**config.mk**
```make
export PLATFORM = ihp-sg13g2
export DESIGN_NAME = led_cmd_scheduler
export DESIGN_NICKNAME = d
export VERILOG_FILES = /design/src/rtl/led_cmd_pkg.sv /design/src/rtl/cmd_fifo.sv /design/src/rtl/led_cmd_scheduler.sv
export SDC_FILE = /design/constraint.sdc
export NUM_CORES = 1
export LEC_CHECK = 0
export BUFFER_PORTS_ARGS = -buffer_cell sg13g2_buf_2
export CAP_MARGIN = 20
export CORE_AREA = 18 18 135 138
export DETAILED_ROUTE_END_ITERATION = 16
export DIE_AREA = 0 0 153 156
export GPL_ROUTABILITY_DRIVEN = 0
export GPL_TIMING_DRIVEN = 0
export REMOVE_ABC_BUFFERS = 1
export SYNTH_ARGS = -nofsm -noshare
export SYNTH_HDL_FRONTEND = slang
export SYNTH_SLANG_ARGS = --single-unit
```
**constraint.sdc**
```tcl
create_clock -name clk -period 1.6 [get_ports clk]
set_input_delay 0.24 -clock clk [delete_from_list [all_inputs] [get_ports clk]]
set_output_delay 0.24 -clock clk [all_outputs]
set_load 0.02 [all_outputs]
```
**src/rtl/led_cmd_pkg.sv**
```systemverilog
// Shared constants and types for the LED command scheduler: legal command
// bytes, FSM state encoding and arbitration source encoding.
package led_cmd_pkg;

  localparam logic [7:0] CMD_RED_ON    = 8'h52;  // 'R'
  localparam logic [7:0] CMD_RED_OFF   = 8'h72;  // 'r'
  localparam logic [7:0] CMD_GREEN_ON  = 8'h47;  // 'G'
  localparam logic [7:0] CMD_GREEN_OFF = 8'h67;  // 'g'
  localparam logic [7:0] CMD_BLUE_ON   = 8'h42;  // 'B'
  localparam logic [7:0] CMD_BLUE_OFF  = 8'h62;  // 'b'

  typedef enum logic {
    ST_IDLE = 1'b0,
    ST_GAP  = 1'b1
  } state_t;

  typedef enum logic {
    SRC_FIFO  = 1'b0,
    SRC_LOCAL = 1'b1
  } src_t;

  function automatic logic is_legal_cmd(input logic [7:0] b);
    return (b == CMD_RED_ON)   || (b == CMD_RED_OFF)   ||
           (b == CMD_GREEN_ON) || (b == CMD_GREEN_OFF) ||
           (b == CMD_BLUE_ON)  || (b == CMD_BLUE_OFF);
  endfunction

endpackage

```
**src/rtl/cmd_fifo.sv**
```systemverilog
// Small first-word-fall-through byte FIFO for buffering UART commands.
// A push into a full FIFO is accepted only when a pop happens in the same cycle.
module cmd_fifo #(
  parameter int FIFO_DEPTH = 4
) (
  input  logic                          clk,
  input  logic                          rst,
  input  logic                          push,
  input  logic                          pop,
  input  logic [7:0]                    din,
  output logic [7:0]                    dout,
  output logic [$clog2(FIFO_DEPTH):0]   count,
  output logic                          full,
  output logic                          empty
);

  localparam int AW = $clog2(FIFO_DEPTH);
  localparam int CW = AW + 1;

  logic [7:0]    mem [FIFO_DEPTH];
  logic [AW-1:0] rd_ptr_reg;
  logic [AW-1:0] wr_ptr_reg;
  logic [CW-1:0] count_reg;
  logic          do_push;
  logic          do_pop;

  assign full    = (count_reg == CW'(FIFO_DEPTH));
  assign empty   = (count_reg == '0);
  assign do_pop  = pop && !empty;
  // Full-with-pop is safe: the head is read combinationally before the write lands.
  assign do_push = push && (!full || do_pop);

  always_ff @(posedge clk or posedge rst) begin
    if (rst) begin
      rd_ptr_reg <= '0;
      wr_ptr_reg <= '0;
      count_reg  <= '0;
    end else begin
      if (do_push) wr_ptr_reg <= wr_ptr_reg + 1'b1;
      if (do_pop)  rd_ptr_reg <= rd_ptr_reg + 1'b1;
      count_reg <= count_reg + CW'(do_push) - CW'(do_pop);
    end
  end

  always_ff @(posedge clk) begin
    if (do_push) mem[wr_ptr_reg] <= din;
  end

  assign dout  = mem[rd_ptr_reg];
  assign count = count_reg;

endmodule

```
**src/rtl/led_cmd_scheduler.sv**
```systemverilog
// Shares the LED controller's command input between buffered UART bytes and a
// local valid/ready source, with round-robin arbitration and an enforced gap.
module led_cmd_scheduler
  import led_cmd_pkg::*;
#(
  parameter int FIFO_DEPTH = 4,
  parameter int GAP_CYCLES = 16
) (
  input  logic                        clk,
  input  logic                        rst,
  input  logic [7:0]                  rx_byte,
  input  logic                        rx_done,
  input  logic [7:0]                  loc_byte,
  input  logic                        loc_valid,
  output logic                        loc_ready,
  output logic [7:0]                  cmd_byte,
  output logic                        cmd_valid,
  output logic [$clog2(FIFO_DEPTH):0] fifo_count,
  output logic                        overflow,
  output logic [7:0]                  drop_cnt,
  output logic                        busy,
  input  logic                        clr_status
);

  localparam int GW = $clog2(GAP_CYCLES + 1);

  state_t        state_reg;
  src_t          last_grant_reg;
  logic [GW-1:0] gap_cnt_reg;
  logic [7:0]    cmd_byte_reg;
  logic          cmd_valid_reg;
  logic          overflow_reg;
  logic [7:0]    drop_cnt_reg;

  logic       rx_legal;
  logic       loc_legal;
  logic       fifo_req;
  logic       loc_req;
  logic       grant_fifo;
  logic       grant_loc;
  logic [7:0] fifo_dout;
  logic       fifo_full;
  logic       fifo_empty;
  logic       ovf_event;
  logic       rx_drop;
  logic       loc_drop;
  logic [8:0] drop_sum;
  logic [7:0] drop_cnt_next;
  logic       overflow_next;

  assign rx_legal  = is_legal_cmd(rx_byte);
  assign loc_legal = is_legal_cmd(loc_byte);
  assign fifo_req  = !fifo_empty;
  assign loc_req   = loc_valid && loc_legal;

  cmd_fifo #(
    .FIFO_DEPTH(FIFO_DEPTH)
  ) u_fifo (
    .clk   (clk),
    .rst   (rst),
    .push  (rx_done && rx_legal),
    .pop   (grant_fifo),
    .din   (rx_byte),
    .dout  (fifo_dout),
    .count (fifo_count),
    .full  (fifo_full),
    .empty (fifo_empty)
  );

  // Round-robin: on a tie the source that did not win last time is granted.
  always_comb begin
    grant_fifo = 1'b0;
    grant_loc  = 1'b0;
    if (state_reg == ST_IDLE) begin
      if (fifo_req && loc_req) begin
        if (last_grant_reg == SRC_FIFO) grant_loc  = 1'b1;
        else                            grant_fifo = 1'b1;
      end else if (fifo_req) begin
        grant_fifo = 1'b1;
      end else if (loc_req) begin
        grant_loc = 1'b1;
      end
    end
  end

  // Illegal local bytes are acknowledged at once so the source never stalls on them.
  assign loc_ready = !rst && loc_valid && (!loc_legal || grant_loc);

  assign ovf_event = rx_done && rx_legal && fifo_full && !grant_fifo;
  assign rx_drop   = rx_done && !rx_legal;
  assign loc_drop  = loc_valid && !loc_legal;

  // Clear applies first, so events in the clearing cycle still register.
  always_comb begin
    drop_sum      = {1'b0, (clr_status ? 8'd0 : drop_cnt_reg)} + 9'(rx_drop) + 9'(loc_drop);
    drop_cnt_next = drop_sum[8] ? 8'hFF : drop_sum[7:0];
    overflow_next = (overflow_reg && !clr_status) || ovf_event;
  end

  always_ff @(posedge clk or posedge rst) begin
    if (rst) begin
      state_reg      <= ST_IDLE;
      last_grant_reg <= SRC_LOCAL;
      gap_cnt_reg    <= '0;
      cmd_byte_reg   <= 8'h00;
      cmd_valid_reg  <= 1'b0;
      overflow_reg   <= 1'b0;
      drop_cnt_reg   <= 8'h00;
    end else begin
      overflow_reg  <= overflow_next;
      drop_cnt_reg  <= drop_cnt_next;
      cmd_valid_reg <= 1'b0;
      case (state_reg)
        ST_IDLE: begin
          if (grant_fifo || grant_loc) begin
            cmd_byte_reg   <= grant_fifo ? fifo_dout : loc_byte;
            cmd_valid_reg  <= 1'b1;
            last_grant_reg <= grant_fifo ? SRC_FIFO : SRC_LOCAL;
            gap_cnt_reg    <= GW'(GAP_CYCLES - 1);
            state_reg      <= ST_GAP;
          end
        end
        ST_GAP: begin
          if (gap_cnt_reg == '0) state_reg   <= ST_IDLE;
          else                   gap_cnt_reg <= gap_cnt_reg - 1'b1;
        end
        default: state_reg <= ST_IDLE;
      endcase
    end
  end

  assign cmd_byte  = cmd_byte_reg;
  assign cmd_valid = cmd_valid_reg;
  assign overflow  = overflow_reg;
  assign drop_cnt  = drop_cnt_reg;
  assign busy      = (state_reg == ST_GAP) || !fifo_empty;

endmodule

```
==> impl_metrics.tcl, run 1 <==
set metrics [dict create \
    cp-start-kind "flip-flop" \
    finalWirelength_mm 9.91 \
    rr_worst_depth 9 \
    slew_headroom_pct 83.8 \
    largest_reg_flops 32 \
    seq_power_share_pct 57.0 \
    fin_crit_ns 1.48 \
    worstPathArrival_ns 1.24 \
    path_clk_slew_ns 0.03 \
    area_growth_pct 20.9 \
    power_density_nw_per_um2 668 \
    power.share.clock_pct 26.1 \
    dieArea_um2 23900 \
    cts_buffers 17 \
    finalSetupViolCount 0 \
    cp-end-kind "primary output" \
    antenna_found_initial 0 \
    synth_warnings 1 \
    drv_fanout 1 \
    yosysSeqAreaShare_pct 55.6 \
    synth_top_area_cell "dfrbpq_1" \
    boundaryPins 44 \
    synth_compound_area_share_pct 6.34 \
    nets 409 \
    path_class "reg2out" \
    vias_per_cell 5.95 \
    worst_pin_slew_ns 0.407 \
    min_from "rx_byte[0]" \
    dp_slack_ns -0.313 \
    synth_cell_types 34 \
    critPathRequiredTime_ns 1.36 \
    tns_ns 0 \
    synth_most_common_cell "dfrbpq_1" \
    grt_setup_unrepaired "false" \
    reg2reg_slack_ns 0.19 \
    taps 0 \
    drtIter0Drc 105 \
    min_to "u_fifo.mem[2][0]" \
    coreArea_um2 13700 \
    dp_hpwl_mm 7.38 \
    drcViolationCount 0 \
    p_int_mw 3.67 \
    cts_sinks 64 \
    synthMuxAreaShare_pct 14.6 \
    portBuffers 43 \
    ir_drop_mv 5.35 \
    clock_path_buffers 2 \
    syn_area_um2 5640 \
    fin_crit_sh_pct 92.2 \
    r2r_start "last_grant_reg" \
    combPwrFrac_pct 16.9 \
    maxSlewViolCount 0 \
    status "complete, but fails checks" \
    path_max_fanout 8 \
    synth_area_leaders "dfrbpq_1, mux2_1, mux4_1" \
    ys_seq_elements 64 \
    start_util_pct 41.2 \
    antenna_left 0 \
    p_leak_nw 470 \
    drv_cap 0 \
    synth_ff_type "dfrbpq_1" \
    clock_latency_ns 0.33 \
    violations "max-fanout violations" \
    die_w_um 153 \
    htree_levels 4 \
    n_antenna_cell 0 \
    hold_class "in2reg" \
    cts_hold_buf 0 \
    die_h_um 156 \
    avgSynthCellArea_um2 20.3 \
    cts_tree "built" \
    drive_gt1_share_pct 21.5 \
    rr_endpoint "u_fifo.mem[0][2]" \
    fin_ws_ns 0.125 \
    finClkSkew_ns 0.00294 \
    synth_xor_area_share_pct 2.06 \
    hold_viol 0 \
    grt_max_degree 17 \
    swShare_pct 19.4 \
    grt_pass1_vias 2440 \
    synth_comb_area_leader "simple AND/OR/NAND/NOR gates" \
    synthTopCellsByCount "dfrbpq_1, mux2_1, inv_1, o21ai_1, nor2_1" \
    drt_first_pass_iters 4 \
    fmax_ghz 0.678 \
    total_switching_power_uw 884 \
    synth_cells 278 \
    grt.total_usage_pct 5.90 \
    num_rows 31 \
    wire_per_inst_um 25.7 \
    synth_top_area_share_pct 55.6 \
    grt.overflow.total 0 \
    synthSimpleGateAreaFrac_pct 17.7 \
    cts-root-buf "buf_4" \
    grt_pass1_wl_mm 15.6 \
    num_vias 2298 \
    min_path_cells 2 \
]
-- power groups by stage --
| stage | logic [mW] | registers [mW] | clock network [mW] |
|---|---|---|---|
| after floorplan | 0.475 | 2.69 | 0 |
| after global placement | 0.655 | 2.69 | 0 |
| after detailed placement | 0.766 | 2.62 | 0 |
| after CTS | 0.771 | 2.60 | 1.21 |
| after global routing | 0.834 | 2.62 | 1.28 |
| final | 0.767 | 2.60 | 1.19 |
-- critical path: stages, from the launching register on --
cell and delay, ns:
dfrbpq_1 0.18, buf_1 0.14, nor3_2 0.21, o21ai_1 0.09
nand3_1 0.06, and3_1 0.13, buf_2 0.10
-- area by class of cell --
type	instances	area, um2
fillers	763	6850
flip-flops and latches	64	3140
multi-input cells	185	2310
repair buffers	70	651
clock buffers	17	392
tie cells	32	232
inverters	18	99.8
-- worst max path at each step --
stage               startpoint          endpoint  cells after the start
2_1_floorplan      loc_byte[7]  u_fifo.mem[0][0]                      6
3_3_place_gp       loc_byte[4]  u_fifo.mem[0][5]                      7
3_5_place_dp       loc_byte[4]  u_fifo.mem[0][5]                      8
4_1_cts         last_grant_reg  u_fifo.mem[0][4]                      8
5_1_grt        u_fifo.count[1]         loc_ready                      6
6_report       u_fifo.count[1]         loc_ready                      6
-- kinds of logic (layout without fill, tap and decap cells) --
| family | Yosys count | in the layout |
|---|---|---|
| compound gates | 36 | 36 |
| simple gates | 105 | 105 |
| buf+inv | 28 | 105 |
| mux | 36 | 36 |
| other cells | 1 | 32 |
| flops | 64 | 64 |
| xor+xnor | 8 | 8 |
-- per-layer routing --
metal / vias to the layer above / track usage, % / wire length (um)
Metal1: 1214 / - / -
Metal2: 1057 / 15.1 / 5390
Metal3: 27 / 9.30 / 4420
Metal4: 0 / 0 / 102
Metal5: - / 0 / 0
-- repair_timing --
action                                  4_1_cts  5_1_grt
endpoints found under the setup margin       19       34
resized for setup                             1        1
setup buffers                                10        2
pin swaps                                     3        2
-- placed cells by master, fill, tap and decap left out, types with 6 or more instances in the layout --
| master | netlist | layout |
|---|---|---|
| tiehi | 1 | 32 |
| mux2_2 | 6 | 6 |
| mux2_1 | 22 | 22 |
| mux4_1 | 8 | 8 |
| nand2_1 | 12 | 12 |
| dfrbpq_1 | 64 | 64 |
| inv_1 | 17 | 17 |
| o21ai_1 | 17 | 17 |
| or2_1 | 10 | 10 |
| buf_1 | 6 | 18 |
| nor2b_1 | 12 | 11 |
| xnor2_1 | 7 | 7 |
| nand2b_1 | 12 | 12 |
| nor2_1 | 13 | 13 |
| nand3b_1 | 8 | 8 |
| nand3_1 | 11 | 11 |
| buf_2 | 2 | 48 |
| a21oi_1 | 9 | 9 |
| buf_8 | 1 | 19 |
-- stage by stage --
step | instance area, um2 | util (%) | instances | total power [mW] | hold WS [ns]
after CTS | 6800 | 49.7 | 384 | 4.58 | 0.115
after global placement | 6150 | 45.0 | 342 | 3.34 | 0.266
after global routing | 6820 | 49.9 | 386 | 4.73 | 0.103
final | 6820 | 49.9 | 386 | 4.55 | 0.125
after floorplan | 5760 | - | 299 | 3.16 | 0.254
after detailed placement | 6260 | 45.8 | 357 | 3.39 | 0.266
Power figures use the tool's default switching activity.
==> run 2, diff against run 1 <==
ABC_AREA = 1   (was unset)
CORE_AREA = 18 18 133 136   (was 18 18 135 138)
DIE_AREA = 0 0 151 154   (was 0 0 153 156)
==> impl_metrics.tcl, run 2 <==
set metrics [dict create \
    status "complete, but fails checks" \
    violations "max-fanout violations" \
    clock_latency_ns 0.34 \
    fin_crit_ns 1.39 \
    power_density_nw_per_um2 764 \
    drv_cap 0 \
    combPwrFrac_pct 22.0 \
    dieArea_um2 23300 \
    boundaryPins 44 \
    cp-startpoint "state_reg" \
    grt_pass1_wl_mm 15.1 \
    synth_most_common_cell "dfrbpq_1" \
    cpMaxStageDelayCell "buf_1" \
    drv_fanout 1 \
    reg2reg_slack_ns 0.21 \
    cts_sinks 64 \
    taps 0 \
    total_switching_power_mw 1.25 \
    p_int_mw 3.70 \
    stdcell_area_um2 6480 \
    avgSynthCellArea_um2 16.3 \
    cts_buffers 17 \
    synth_cells 331 \
    area_growth_pct 20.3 \
    grt.total_usage_pct 5.89 \
    wire_per_inst_um 21.9 \
    drt_first_pass_iters 4 \
    fin_ws_ns 0.206 \
    drcViolationCount 0 \
    die_h_um 154 \
    cts-root-buf "buf_4" \
    synth_ff_type "dfrbpq_1" \
    clock_path_buffers 2 \
    synthTopCellsByCount "dfrbpq_1, nand2_1, inv_1" \
    worst_pin_slew_ns 0.241 \
    cp_common_cell "nand2_1" \
    swShare_pct 25.2 \
    slowest_delay_ns 0.22 \
    path_max_fanout 8 \
    fmax_ghz 0.717 \
    critPathRequiredTime_ns 1.82 \
    grt_setup_unrepaired "false" \
    cts_hold_buf 0 \
    layout_commonest_cell "dfrbpq_1" \
    dp_slack_ns -0.130 \
    grt_pass1_vias 2467 \
    ir_drop_mv 6.66 \
    yosysSeqAreaShare_pct 58.2 \
    n_antenna_cell 0 \
    finClkSkew_ns 0.00608 \
    drtIter0Drc 90 \
    grt_max_degree 17 \
    worstPathArrival_ns 1.62 \
    slew_headroom_pct 90.4 \
    die_w_um 151 \
    syn_area_um2 5390 \
    nets 457 \
    cts_tree "built" \
    critical_path.top_delay_family "simple AND/OR/NAND/NOR gates" \
    postPlaceCellArea_um2 6080 \
    num_rows 30 \
    synth_cell_types 25 \
    path_clk_slew_ns 0.03 \
    cp-end-kind "flip-flop" \
    portBuffers 43 \
    finalWirelength_mm 9.48 \
    hold_viol 0 \
    finalSetupViolCount 0 \
    ys_seq_elements 64 \
    antenna_left 0 \
    p_leak_nw 439 \
    seq_power_share_pct 53.9 \
    vias_per_cell 5.40 \
    htree_levels 4 \
    dp_hpwl_mm 7.30 \
    tns_ns 0 \
    num_vias 2342 \
    antenna_found_initial 0 \
    postLayoutCoreUtil_pct 49.8 \
    synth_top_area_share_pct 58.2 \
    min_from "rx_byte[0]" \
    drive_gt1_share_pct 18.4 \
    hold_class "in2reg" \
    coreArea_um2 13000 \
    synth_area_leaders "dfrbpq_1, nand2_1, o21ai_1" \
    cp-start-kind "flip-flop" \
    layout_common_cells "dfrbpq_1, nand2_1, inv_1, buf_2, o21ai_1" \
    path_class "reg2reg" \
    synth_warnings 1 \
    largest_reg_flops 32 \
    grt.overflow.total 0 \
    power.share.clock_pct 24.1 \
    start_util_pct 41.4 \
    cts_setup_buffers 0 \
    path_buf_inv 2 \
    maxSlewViolCount 0 \
    synth_top_area_cell "dfrbpq_1" \
    fin_crit_sh_pct 87.2 \
    path_cells "inv_1 -> nand2_2 -> nor2_2 -> buf_1 -> nand2b_2 -> a21oi_1 -> nand2_1 -> nand2_1 -> nand2b_1 -> nand2_1" \
    r2r_start "state_reg" \
]
## run 2: cell types whose count changed after synthesis, moves of 6 or more
cell | previous run | this run
o21ai_1 | 17 | 39
mux2_1 | 22 | 0
or2_1 | 10 | 0
nand2_1 | 12 | 53
nand2_2 | 0 | 6
mux4_1 | 8 | 0
inv_1 | 17 | 48
mux2_2 | 6 | 0
nand3b_1 | 8 | 0
a21oi_1 | 9 | 28
## run 2: routing by layer
layer   part of all wire, %  routed length (um)  track usage, %
Metal2                   56                5350            14.5
Metal3                   43                4060            9.49
Metal4                 0.72                  68               0
Metal5                    0                   0               0
## run 2: final cells by class
type / count / area (um2)
multi-input combinational: 208 / 1910
inverter: 52 / 294
sequential: 64 / 3140
timing repair buffer: 61 / 521
tie: 32 / 232
clock buffer: 17 / 392
fill: 766 / 6530
## run 2: logic make-up after synthesis
kind of cell              Yosys count  share of synthesized area, %
and+or+nand+nor                   117                          18.3
buffers and inverters              58                          6.40
AOI/OAI and AO/OA                  81                          14.3
xor gates and xnor gates           10                          2.69
DFF                                64                          58.2
other                               1                         0.135
## run 2: worst paths after layout
| path | end | cells after the start |
|---|---|---|
| setup / recovery | u_fifo.count[2] | 10 |
| hold / removal | u_fifo.mem[1][2] | 3 |
| setup reg to reg | u_fifo.count[2] | 10 |
| hold reg to reg | u_fifo.mem[0][3] | 1 |
| max in group asynchronous | u_fifo.count[1] | 5 |
| min in group asynchronous | state_reg | 3 |
## run 2: what timing repair did
item                       in CTS  in global routing
setup endpoints to repair       0                  1
hold endpoints to repair        0                  0
resized for setup               0                  1
## run 2: per-stage QoR
stage,hold WS (ns),power [mW],cells
2_1_floorplan,0.257,3.37,356
5_1_grt,0.0608,5.20,434
4_1_cts,0.0792,4.98,434
3_3_place_gp,0.267,3.69,399
3_5_place_dp,0.268,3.78,417
6_report,0.0824,4.95,434
## run 2: worst register-to-register path, stage by stage (launching register included)
cell and delay (ns):
dfrbpq_1 0.21, inv_1 0.12, nand2_2 0.10, nor2_2 0.11, buf_1 0.22, nand2b_2 0.12
a21oi_1 0.15, nand2_1 0.10, nand2_1 0.05, nand2b_1 0.06, nand2_1 0.03
## run 2: power by group through the flow
stage | logic [mW] | clock network (mW) | registers (mW)
final | 1.09 | 1.19 | 2.67
after floorplan | 0.592 | 0 | 2.78
after global placement | 0.954 | 0 | 2.73
after global routing | 1.22 | 1.28 | 2.69
after CTS | 1.10 | 1.21 | 2.66
after detailed placement | 1.10 | 0 | 2.68
